<file path="config.mk">
export PLATFORM = asap7
export DESIGN_NAME = instr_mem_loader
export DESIGN_NICKNAME = d
export VERILOG_FILES = /design/src/rtl/instr_mem_loader.sv
export SDC_FILE = /design/constraint.sdc
export NUM_CORES = 1
export LEC_CHECK = 0
export ABC_CLOCK_PERIOD_IN_PS = 473
export BUFFER_PORTS_ARGS = -buffer_cell BUFx3_ASAP7_75t_R
export CAP_MARGIN = 20
export CORE_AREA = 1 1 14.4 14.6
export CORNER = WC
export DETAILED_ROUTE_END_ITERATION = 16
export DIE_AREA = 0 0 15.4 15.6
export GPL_ROUTABILITY_DRIVEN = 0
export PLACE_DENSITY = 0.74
export SLEW_MARGIN = 20
export SYNTH_ARGS = -nofsm -noshare
export SYNTH_HDL_FRONTEND = slang
export SYNTH_SLANG_ARGS = --single-unit
</file>
<file path="constraint.sdc">
# times in ps, capacitances in fF
create_clock -name clk -period 473 [get_ports clk]
set_input_delay 70.95 -clock clk [delete_from_list [all_inputs] [get_ports clk]]
set_output_delay 70.95 -clock clk [all_outputs]
set_load 10 [all_outputs]
</file>
<file path="src/rtl/instr_mem_loader.sv">
// Boot-time instruction memory loader: packs a little-endian byte stream into
// 32-bit words, writes them to consecutive addresses and holds the core meanwhile.
module instr_mem_loader #(
  parameter int MEM_DEPTH_POW = 10,
  parameter int ADDR_WIDTH    = 64,
  parameter int DATA_WIDTH    = 32
) (
  input  logic                    clk,
  input  logic                    reset,
  input  logic                    start_in,
  input  logic [MEM_DEPTH_POW:0]  word_count_in,
  input  logic [7:0]              byte_data_in,
  input  logic                    byte_valid_in,
  output logic                    byte_ready_out,
  output logic                    mem_we_out,
  output logic [ADDR_WIDTH-1:0]   mem_addr_out,
  output logic [DATA_WIDTH-1:0]   mem_data_out,
  output logic                    busy_out,
  output logic                    done_out,
  output logic                    err_out,
  output logic                    cpu_hold_out
);

  typedef enum logic [1:0] {
    ST_IDLE = 2'd0,
    ST_LOAD = 2'd1,
    ST_DONE = 2'd2
  } state_t;

  localparam logic [MEM_DEPTH_POW:0] MEM_DEPTH = {1'b1, {MEM_DEPTH_POW{1'b0}}};
  localparam logic [MEM_DEPTH_POW:0] CNT_ONE   = {{MEM_DEPTH_POW{1'b0}}, 1'b1};
  localparam logic [MEM_DEPTH_POW:0] CNT_ZERO  = {(MEM_DEPTH_POW+1){1'b0}};

  state_t                  state_r, state_s;
  logic [1:0]              lane_r;
  logic [MEM_DEPTH_POW:0]  word_cnt_r, target_r, target_s;
  logic [23:0]             asm_r;
  logic                    ready_r, we_r, busy_r, done_r, err_r, hold_r;
  logic [ADDR_WIDTH-1:0]   addr_r;
  logic [DATA_WIDTH-1:0]   data_r;
  logic                    accept_s, lane3_s, last_byte_s, start_ok_s, over_s;
  logic                    ready_s, busy_s, done_s, hold_s;

  // Handshake qualifiers and clamped target for a new load
  always_comb begin
    accept_s   = byte_valid_in && ready_r;
    start_ok_s = start_in && (state_r != ST_LOAD);
    over_s     = (word_count_in > MEM_DEPTH);
    if (over_s) begin
      target_s = MEM_DEPTH;
    end else begin
      target_s = word_count_in;
    end
    lane3_s     = accept_s && (lane_r == 2'd3);
    // word_cnt_r still holds the index of the word being completed here
    last_byte_s = lane3_s && (word_cnt_r == (target_r - CNT_ONE));
  end

  // State register
  always_ff @(posedge clk) begin
    if (reset) begin
      state_r <= ST_IDLE;
    end else begin
      state_r <= state_s;
    end
  end

  // Next-state logic; LOAD exits during the final write cycle
  always_comb begin
    state_s = state_r;
    case (state_r)
      ST_IDLE, ST_DONE: begin
        if (start_ok_s) begin
          if (target_s == CNT_ZERO) begin
            state_s = ST_DONE;
          end else begin
            state_s = ST_LOAD;
          end
        end else begin
          state_s = state_r;
        end
      end
      ST_LOAD: begin
        if (we_r && (word_cnt_r == target_r)) begin
          state_s = ST_DONE;
        end else begin
          state_s = ST_LOAD;
        end
      end
      default: state_s = ST_IDLE;
    endcase
  end

  // Next values of the state-derived status outputs
  always_comb begin
    ready_s = (state_s == ST_LOAD) && !last_byte_s;
    busy_s  = (state_s == ST_LOAD);
    done_s  = (state_s == ST_DONE);
    hold_s  = (state_s != ST_DONE);
  end

  // Registered outputs, byte assembly and counters
  always_ff @(posedge clk) begin
    if (reset) begin
      ready_r    <= 1'b0;
      we_r       <= 1'b0;
      busy_r     <= 1'b0;
      done_r     <= 1'b0;
      err_r      <= 1'b0;
      hold_r     <= 1'b1;
      addr_r     <= {ADDR_WIDTH{1'b0}};
      data_r     <= {DATA_WIDTH{1'b0}};
      lane_r     <= 2'd0;
      word_cnt_r <= CNT_ZERO;
      target_r   <= CNT_ZERO;
      asm_r      <= 24'd0;
    end else begin
      ready_r <= ready_s;
      busy_r  <= busy_s;
      done_r  <= done_s;
      hold_r  <= hold_s;
      we_r    <= lane3_s;
      if (start_ok_s) begin
        lane_r     <= 2'd0;
        word_cnt_r <= CNT_ZERO;
        target_r   <= target_s;
        err_r      <= over_s;
      end else if (accept_s) begin
        lane_r <= lane_r + 2'd1;
        case (lane_r)
          2'd0: asm_r[7:0]   <= byte_data_in;
          2'd1: asm_r[15:8]  <= byte_data_in;
          2'd2: asm_r[23:16] <= byte_data_in;
          2'd3: begin
            data_r     <= {byte_data_in, asm_r};
            addr_r     <= {{(ADDR_WIDTH-MEM_DEPTH_POW-3){1'b0}}, word_cnt_r, 2'b00};
            word_cnt_r <= word_cnt_r + CNT_ONE;
          end
          default: lane_r <= 2'd0;
        endcase
      end
    end
  end

  assign byte_ready_out = ready_r;
  assign mem_we_out     = we_r;
  assign mem_addr_out   = addr_r;
  assign mem_data_out   = data_r;
  assign busy_out       = busy_r;
  assign done_out       = done_r;
  assign err_out        = err_r;
  assign cpu_hold_out   = hold_r;

endmodule
</file>
==> flow_summary.json, run 1 <==
{
  "portBuffers": 71,
  "final.fill_count": 874,
  "nets": 610,
  "synth_common_cells": "BUFx2, DFFHQNx1, OA211x2",
  "ant_nets": 0,
  "first_pass_iters": 4,
  "p_sw_share_pct": 26.96,
  "start_util_pct": 39.08,
  "cts_setup_buffers": 0,
  "antenna_cells": 0,
  "p_comb_share_pct": 13.2,
  "wl_per_cell_um": 1.780,
  "p_clk_share_pct": 38.4,
  "run_status": "complete, no violations",
  "cts_tree": "built",
  "clock-sinks": 97,
  "arrival_ps": 522,
  "p_sw_uw": 109.4,
  "grt_pass1_vias": 4086,
  "min_path_type": "in -> reg",
  "die_h_um": 15.60,
  "synth_seq_area_share_pct": 40.20,
  "drc": 0,
  "synth_top_area_share_pct": 40.20,
  "syn_inst": 579,
  "critical-path-slowest-cell": "DFFHQNx1",
  "grt_overflow": 0,
  "power_density_nw_per_um2": 5377,
  "period_share_pct": 94.15,
  "setup_viol": 0,
  "rsz0062_at_grt": "no",
  "rows": 50,
  "yosysUniqueCellTypes": 34,
  "die_w_um": 15.40,
  "synth_top_area_cell": "DFFHQNx1",
  "ir_drop_mv": 1.891,
  "drive_gt1_share_pct": 38.18,
  "grt_pass1_wl_um": 1953,
  "vias_per_cell": 6.270,
  "path_cells": "OR2x2 > OR3x1 > NOR2x1 > BUFx4 > OA211x2",
  "maxSlewHeadroom_pct": 48.20,
  "drv_slew": 0,
  "ys_ff_latch": 97,
  "cts_root_buffer": "BUFx4",
  "wirelength_um": 1232,
  "fin_setup_tns_ps": 0,
  "htree_levels": 3,
  "required_ps": 549,
  "synthArstFlopShare_pct": 0,
  "fp.dieArea_um2": 240.2,
  "fin_cells": 692,
  "netlist_area_um2": 70.36,
  "seq_power_share_pct": 48.3,
  "whs_ps": 11.44,
  "fmaxAchievable_ghz": 2.245,
  "leakage_uw": 1.025,
  "finalClockSkew_ps": 6.933,
  "grt_usage_pct": 6.267,
  "synth_ff_type": "DFFHQNx1",
  "cp-start-kind": "flip-flop",
  "internal-power_uw": 295.3,
  "vias": 4339,
  "worstSkewPairLatency_ps": 99,
  "cts.path.max_buffers": 2,
  "cts_buffers": 9,
  "dp_hpwl_um": 953.5,
  "num_io_pins": 125,
  "ys_warn_count": 1,
  "placedCellCount": 665,
  "yosysMostFrequentCell": "BUFx2",
  "tightestPinTransition_ps": 165.8,
  "hold_violations": 0,
  "areaGrowthSynthToFinish_pct": 7.232,
  "grt_max_degree": 45,
  "path_clk_slew_ps": 44,
  "syn_avg_cell_area_um2": 0.1215,
  "crit_fanout": 44,
  "period_needed_ps": 445.3,
  "cp_slowest_stage_delay_ps": 103,
  "worstSetupPathType": "reg -> reg",
  "cap_violations": 0,
  "pre_cts_slack_ps": 18.83,
  "synth_top_cells_by_area": "DFFHQNx1, BUFx2, OA211x2",
  "placed_cell_area_um2": 71.65,
  "crit_path_end_kind": "flip-flop",
  "setup_ws_ps": 27.66,
  "coreArea_um2": 180.1,
  "drtIter0Drc": 113,
  "stdcell_area_um2": 75.45
}
==> worst max-delay path, delay by kind of cell, from the launching register on <==
kind	cells	cell delay [ps]
AOI/OAI and AO/OA	1	65
buffers and inverters	1	94
DFF	1	103
and+or+nand+nor	3	152
==> final timing paths <==
check        startpoint         endpoint  slack (ps)  depth (start not counted)
max reg2reg   lane_r[1]  mem_data_out[9]          28                          5
min               reset       state_r[1]          11                          3
max           lane_r[1]  mem_data_out[9]          28                          5
min reg2reg   lane_r[1]        lane_r[1]         108                          2
==> routing by layer <==
| layer | wire [µm] | track usage [%] | up-vias |
|---|---|---|---|
| M2 | 473 | 13.48 | 2257 |
| M1 | - | - | 1745 |
| M6 | 0 | 0 | 0 |
| M7 | 0 | 0 | - |
| M3 | 574 | 11.71 | 250 |
| M4 | 105 | 2.383 | 85 |
| M5 | 79 | 3.256 | 2 |
==> kinds of logic after synthesis <==
family                 count (synthesis)  share of synthesized area, %
AND/OR/NAND/NOR                      138                         18.13
AO/OA/AOI/OAI                         99                         16.80
flip-flops                            97                         40.20
buffers and inverters                227                         20.93
other                                  1                       0.06216
XOR/XNOR                              17                         3.875
==> power by group through the flow <==
stage | Sequential [µW] | Clock (µW) | Combinational (µW)
floorplan | 204 | 0 | 52.1
global placement | 204 | 0 | 51.9
detailed placement | 204 | 0 | 52.2
CTS | 196 | 157 | 53.5
global route | 196 | 163 | 55.7
finish | 196 | 156 | 53.7
==> state kept, by name, indices dropped and copies added (netlist names) <==
signal	count
mem_addr_out	11
target_r	11
lane_r	2
err_out	1
mem_data_out	32
word_cnt_r	11
state_r	2
asm_r	24
byte_ready_out	1
cpu_hold_out	1
mem_we_out	1
==> stage by stage <==
step	utilization (%)	power [µW]
2_1_floorplan	-	256.3
3_3_place_gp	39.79	256.3
3_5_place_dp	39.79	256.6
4_1_cts	41.89	406.3
5_1_grt	41.90	414.4
6_report	41.90	405.7
==> cell usage in the layout, fill, tap and decap left out, types with 5 or more instances in the layout <==
| master | n |
|---|---|
| OR3x1 | 21 |
| AND3x1 | 12 |
| AO22x1 | 10 |
| DFFHQNx1 | 97 |
| OR2x2 | 5 |
| BUFx2 | 27 |
| BUFx3 | 72 |
| XOR2x2 | 16 |
| NAND2x1 | 68 |
| INVx1 | 69 |
| AO21x1 | 5 |
| BUFx4 | 10 |
| NOR2x1 | 5 |
| OA211x2 | 72 |
| OR4x1 | 9 |
| TIELOx1 | 53 |
==> what timing repair did <==
| action | 4_1_cts | 5_1_grt |
|---|---|---|
| hold buffers | 11 | 0 |
| setup endpoints to repair | 0 | 37 |
| hold endpoints to repair | 12 | 0 |
| resized for setup | 0 | 2 |
==> cell type report <==
| type | count | area [µm²] | share of cell area (%) |
|---|---|---|---|
| tie | 53 | 2.318 | 3.072 |
| tap | 100 | 2.916 | 3.865 |
| timing repair buffer | 101 | 8.515 | 11.29 |
| inverter | 71 | 3.135 | 4.155 |
| clock inverter | 3 | 0.5395 | 0.7150 |
| multi-input combinational | 254 | 27.31 | 36.19 |
| sequential | 97 | 28.29 | 37.49 |
| clock buffer | 13 | 2.435 | 3.227 |
Power figures use the tool's default switching activity.
==> run 2: changes to the inputs <==
--- a/config.mk
+++ b/config.mk
@@ -8,10 +8,10 @@
 export ABC_CLOCK_PERIOD_IN_PS = 473
 export BUFFER_PORTS_ARGS = -buffer_cell BUFx3_ASAP7_75t_R
 export CAP_MARGIN = 20
-export CORE_AREA = 1 1 14.4 14.6
+export CORE_AREA = 1.5 1.5 14.9 15.1
 export CORNER = WC
 export DETAILED_ROUTE_END_ITERATION = 16
-export DIE_AREA = 0 0 15.4 15.6
+export DIE_AREA = 0 0 16.4 16.6
 export GPL_ROUTABILITY_DRIVEN = 0
 export PLACE_DENSITY = 0.74
 export SLEW_MARGIN = 20
==> flow_summary.json, run 2 (synthesis gave the netlist of run 1 again) <==
{
  "run_status": "complete, no violations",
  "coreArea_um2": 176.5,
  "drv_slew": 0,
  "wirelength_um": 1331,
  "vias_per_cell": 6.428,
  "drc": 0,
  "setup_ws_ps": 32.34,
  "leakage_uw": 0.9991,
  "seq_area_um2": 28.29,
  "cts.repair.resized": 0,
  "arrival_ps": 538,
  "cts.path.max_buffers": 2,
  "grt_max_degree": 45,
  "cap_violations": 0,
  "path_clk_slew_ps": 44,
  "pre_cts_slack_ps": 43.30,
  "period_needed_ps": 440.7,
  "maxSlewHeadroom_pct": 52.91,
  "power_density_nw_per_um2": 4845,
  "cts_setup_buffers": 0,
  "clock-sinks": 97,
  "hold_violations": 0,
  "fp.dieArea_um2": 272.2,
  "drtIter0Drc": 82,
  "grt_pass1_vias": 4167,
  "largest_reg_flops": 32,
  "layout_common_cells": "DFFHQNx1, OA211x2, BUFx3",
  "finalClockSkew_ps": 7.899,
  "min_path_type": "in -> reg",
  "worstSetupPathType": "reg -> reg",
  "cp-start-kind": "flip-flop",
  "rows": 49,
  "crit_path_end_kind": "flip-flop",
  "fin_cells": 689,
  "fmaxAchievable_ghz": 2.269,
  "nets": 609,
  "final_common_cell": "DFFHQNx1",
  "cts_root_buffer": "BUFx4",
  "die_w_um": 16.40,
  "cts_tree": "built",
  "wl_m2_um": 497,
  "htree_levels": 3,
  "wl_per_cell_um": 1.932,
  "num_io_pins": 125,
  "required_ps": 570,
  "dr_wl_m4_um": 140,
  "dp_hpwl_um": 1030,
  "setup_viol": 0,
  "wl_m3_um": 638,
  "ant_nets": 0,
  "areaGrowthSynthToFinish_pct": 5.906,
  "die_h_um": 16.60,
  "grt_pass1_wl_um": 2063,
  "multi_input_area_um2": 27.31,
  "final.fill_count": 859,
  "crit_fanout": 6,
  "portBuffers": 71,
  "fin_setup_tns_ps": 0,
  "cts_buffers": 9,
  "ir_drop_mv": 1.169,
  "placedCellCount": 662,
  "tightestPinTransition_ps": 150.7,
  "vias": 4429,
  "cts_hold_buf": 11,
  "start_util_pct": 39.87,
  "grt_overflow": 0,
  "drive_gt1_share_pct": 38.07,
  "rsz0062_at_grt": "no",
  "worstSkewPairLatency_ps": 99,
  "antenna_cells": 0,
  "grt_usage_pct": 5.883,
  "first_pass_iters": 4,
  "period_share_pct": 93.16
}
==> run 2: per-stage QoR <==
| stage | power (µW) | util, % | cell area (µm²) | hold slack, ps |
|---|---|---|---|---|
| 2_1_floorplan | 256.3 | - | 72.65 | 62.27 |
| 3_3_place_gp | 256.4 | 40.55 | 71.56 | 96.50 |
| 3_5_place_dp | 256.9 | 40.55 | 71.56 | 97.03 |
| 4_1_cts | 361.7 | 42.23 | 74.52 | 7.540 |
| 5_1_grt | 370.9 | 42.23 | 74.52 | 5.498 |
| 6_report | 361.0 | 42.23 | 74.52 | 10.41 |
==> run 2: power breakdown <==
part	switching (µW)	leakage (µW)	internal [µW]
Sequential	2.49	0.247	193
Combinational	38.6	0.722	14.8
Clock	69.2	0.0295	41.7
==> run 2: critical path, stage by stage (launching register included) <==
cell and delay [ps]:
DFFHQNx1 104, OR2x2 49, OR5x2 102, OR5x1 91, OR4x1 64, AND3x2 30
==> run 2: final timing paths <==
path                  start       endpoint  slack [ps]  depth (start not counted)
setup / recovery  lane_r[1]  word_cnt_r[9]          32                          5
hold / removal        reset     state_r[1]          10                          3
setup reg to reg  lane_r[1]  word_cnt_r[9]          32                          5
hold reg to reg   lane_r[1]      lane_r[1]         113                          2
==> run 2: routing by layer <==
layer | vias up | global-route usage [%] | share of wire [%]
M1 | 1743 | - | -
M2 | 2321 | 12.80 | 37
M3 | 284 | 11.47 | 48
M4 | 81 | 2.268 | 11
M5 | 0 | 2.140 | 4.1
M6 | 0 | 0 | 0
M7 | - | 0 | 0
==> run 2: layout make-up <==
| class | count | share of cell area (%) |
|---|---|---|
| tie | 53 | 3.111 |
| inverter | 71 | 4.207 |
| sequential | 97 | 37.96 |
| multi-input combinational | 254 | 36.65 |
| tap | 98 | 3.835 |
| clock inverter | 5 | 1.291 |
| clock buffer | 11 | 1.604 |
| timing repair buffer | 100 | 11.35 |
==> run 3: changes to the inputs <==
--- a/config.mk
+++ b/config.mk
@@ -13,6 +13,7 @@
 export DETAILED_ROUTE_END_ITERATION = 16
 export DIE_AREA = 0 0 16.4 16.6
 export GPL_ROUTABILITY_DRIVEN = 0
+export HOLD_SLACK_MARGIN = 15.0
 export PLACE_DENSITY = 0.74
 export SLEW_MARGIN = 20
 export SYNTH_ARGS = -nofsm -noshare
==> flow_summary.json, run 3 (synthesis gave the netlist of run 1 again) <==
{
  "placed_cell_area_um2": 71.56,
  "antenna_cells": 0,
  "finalClockSkew_ps": 7.847,
  "min_path_type": "in -> reg",
  "required_ps": 570,
  "portBuffers": 71,
  "grt_pass1_vias": 4169,
  "power_density_nw_per_um2": 4823,
  "path_clk_slew_ps": 45,
  "drive_gt1_share_pct": 38.90,
  "ant_nets": 0,
  "cts_root_buffer": "BUFx4",
  "leakage_uw": 1.007,
  "tightestPinTransition_ps": 149.9,
  "wl_per_cell_um": 1.915,
  "reg2reg_slack_ps": 33,
  "fp.dieArea_um2": 272.2,
  "rr_startpoint": "lane_r[1]",
  "coreArea_um2": 176.5,
  "grt_usage_pct": 5.893,
  "stdcell_area_um2": 75.10,
  "cts_setup_buffers": 0,
  "final_common_cell": "DFFHQNx1",
  "drc": 0,
  "areaGrowthSynthToFinish_pct": 6.735,
  "hold_start": "word_count_in[7]",
  "worstSetupPathType": "reg -> reg",
  "multi_input_area_um2": 27.31,
  "nets": 617,
  "vias": 4489,
  "fmaxAchievable_ghz": 2.270,
  "arrival_ps": 538,
  "crit_fanout": 6,
  "die_h_um": 16.60,
  "wirelength_um": 1335,
  "setup_viol": 0,
  "worstSkewPairLatency_ps": 99,
  "drv_slew": 0,
  "grt_overflow": 0,
  "vias_per_cell": 6.440,
  "crit_path_end_kind": "flip-flop",
  "largest_reg_flops": 32,
  "first_pass_iters": 4,
  "dp_hpwl_um": 1030,
  "rsz0062_at_grt": "no",
  "period_needed_ps": 440.4,
  "cts_tree": "built",
  "worstHoldEndpoint": "target_r[7]",
  "r2r_cells": 5,
  "run_status": "complete, no violations",
  "clock-sinks": 97,
  "whs_ps": 23.36,
  "htree_levels": 3,
  "rows": 49,
  "hold_violations": 0,
  "grt_pass1_wl_um": 2066,
  "layout_common_cells": "DFFHQNx1, OA211x2, BUFx3",
  "grt_max_degree": 45,
  "cts_buffers": 9,
  "seq_area_um2": 28.29,
  "period_share_pct": 93.12,
  "cp-start-kind": "flip-flop",
  "drtIter0Drc": 89,
  "holdPathStages": 3,
  "die_w_um": 16.40,
  "r2r_end": "word_cnt_r[9]",
  "num_io_pins": 125,
  "maxSlewHeadroom_pct": 53.15,
  "start_util_pct": 39.87,
  "cts.path.max_buffers": 2,
  "cap_violations": 0,
  "final.fill_count": 857,
  "ir_drop_mv": 1.170,
  "fin_setup_tns_ps": 0
}
run 3: area by class of cell:
class	instances	area share, %
clock buffer	11	1.592
tie	53	3.087
timing repair buffer	108	12.04
inverter	71	4.174
multi-input combinational	254	36.36
tap	98	3.805
clock inverter	5	1.281
sequential	97	37.66
run 3: report_power, final:
part           switching [µW]  internal [µW]  leakage (µW)  total [µW]
registers                2.49            193         0.247         196
clock network            69.5           41.7        0.0295         111
logic                    38.9           15.4         0.730        55.0
run 3: worst max path at each step:
stage          startpoint          endpoint  slack, ps  depth (start not counted)
2_1_floorplan  state_r[1]  mem_addr_out[12]         26                          9
3_3_place_gp    lane_r[1]     word_cnt_r[9]         49                          5
3_5_place_dp    lane_r[1]     word_cnt_r[9]         43                          5
4_1_cts         lane_r[1]     word_cnt_r[9]         36                          5
5_1_grt         lane_r[1]     word_cnt_r[9]         28                          5
6_report        lane_r[1]     word_cnt_r[9]         33                          5
run 3: repair_timing:
action                    CTS  global route
hold buffers               12             7
hold endpoints to repair   13            16
gates resized for setup     0             0
run 3: worst max-delay path: stages, from the launching register on:
cell and delay (ps):
DFFHQNx1 104, OR2x2 49, OR5x2 103, OR5x1 91, OR4x1 64, AND3x2 30
run 3: layer usage:
layer  vias to the layer above  global-route usage (%)  wire, µm
M1                        1759                       -         -
M4                          80                   2.268       142
M5                           0                   2.140        50
M3                         278                   11.48       644
M2                        2372                   12.84       496
M6                           0                       0         0
M7                           -                       0         0
run 3: metrics by stage:
stage	std cells	utilization (%)	setup slack, ps	power (µW)
after floorplan	631	-	25.90	256.3
after global placement	662	40.55	48.51	256.4
after detailed placement	662	40.55	43.30	256.9
after CTS	690	42.27	36.37	361.8
after global routing	697	42.56	27.97	371.9
final	697	42.56	32.56	362.2
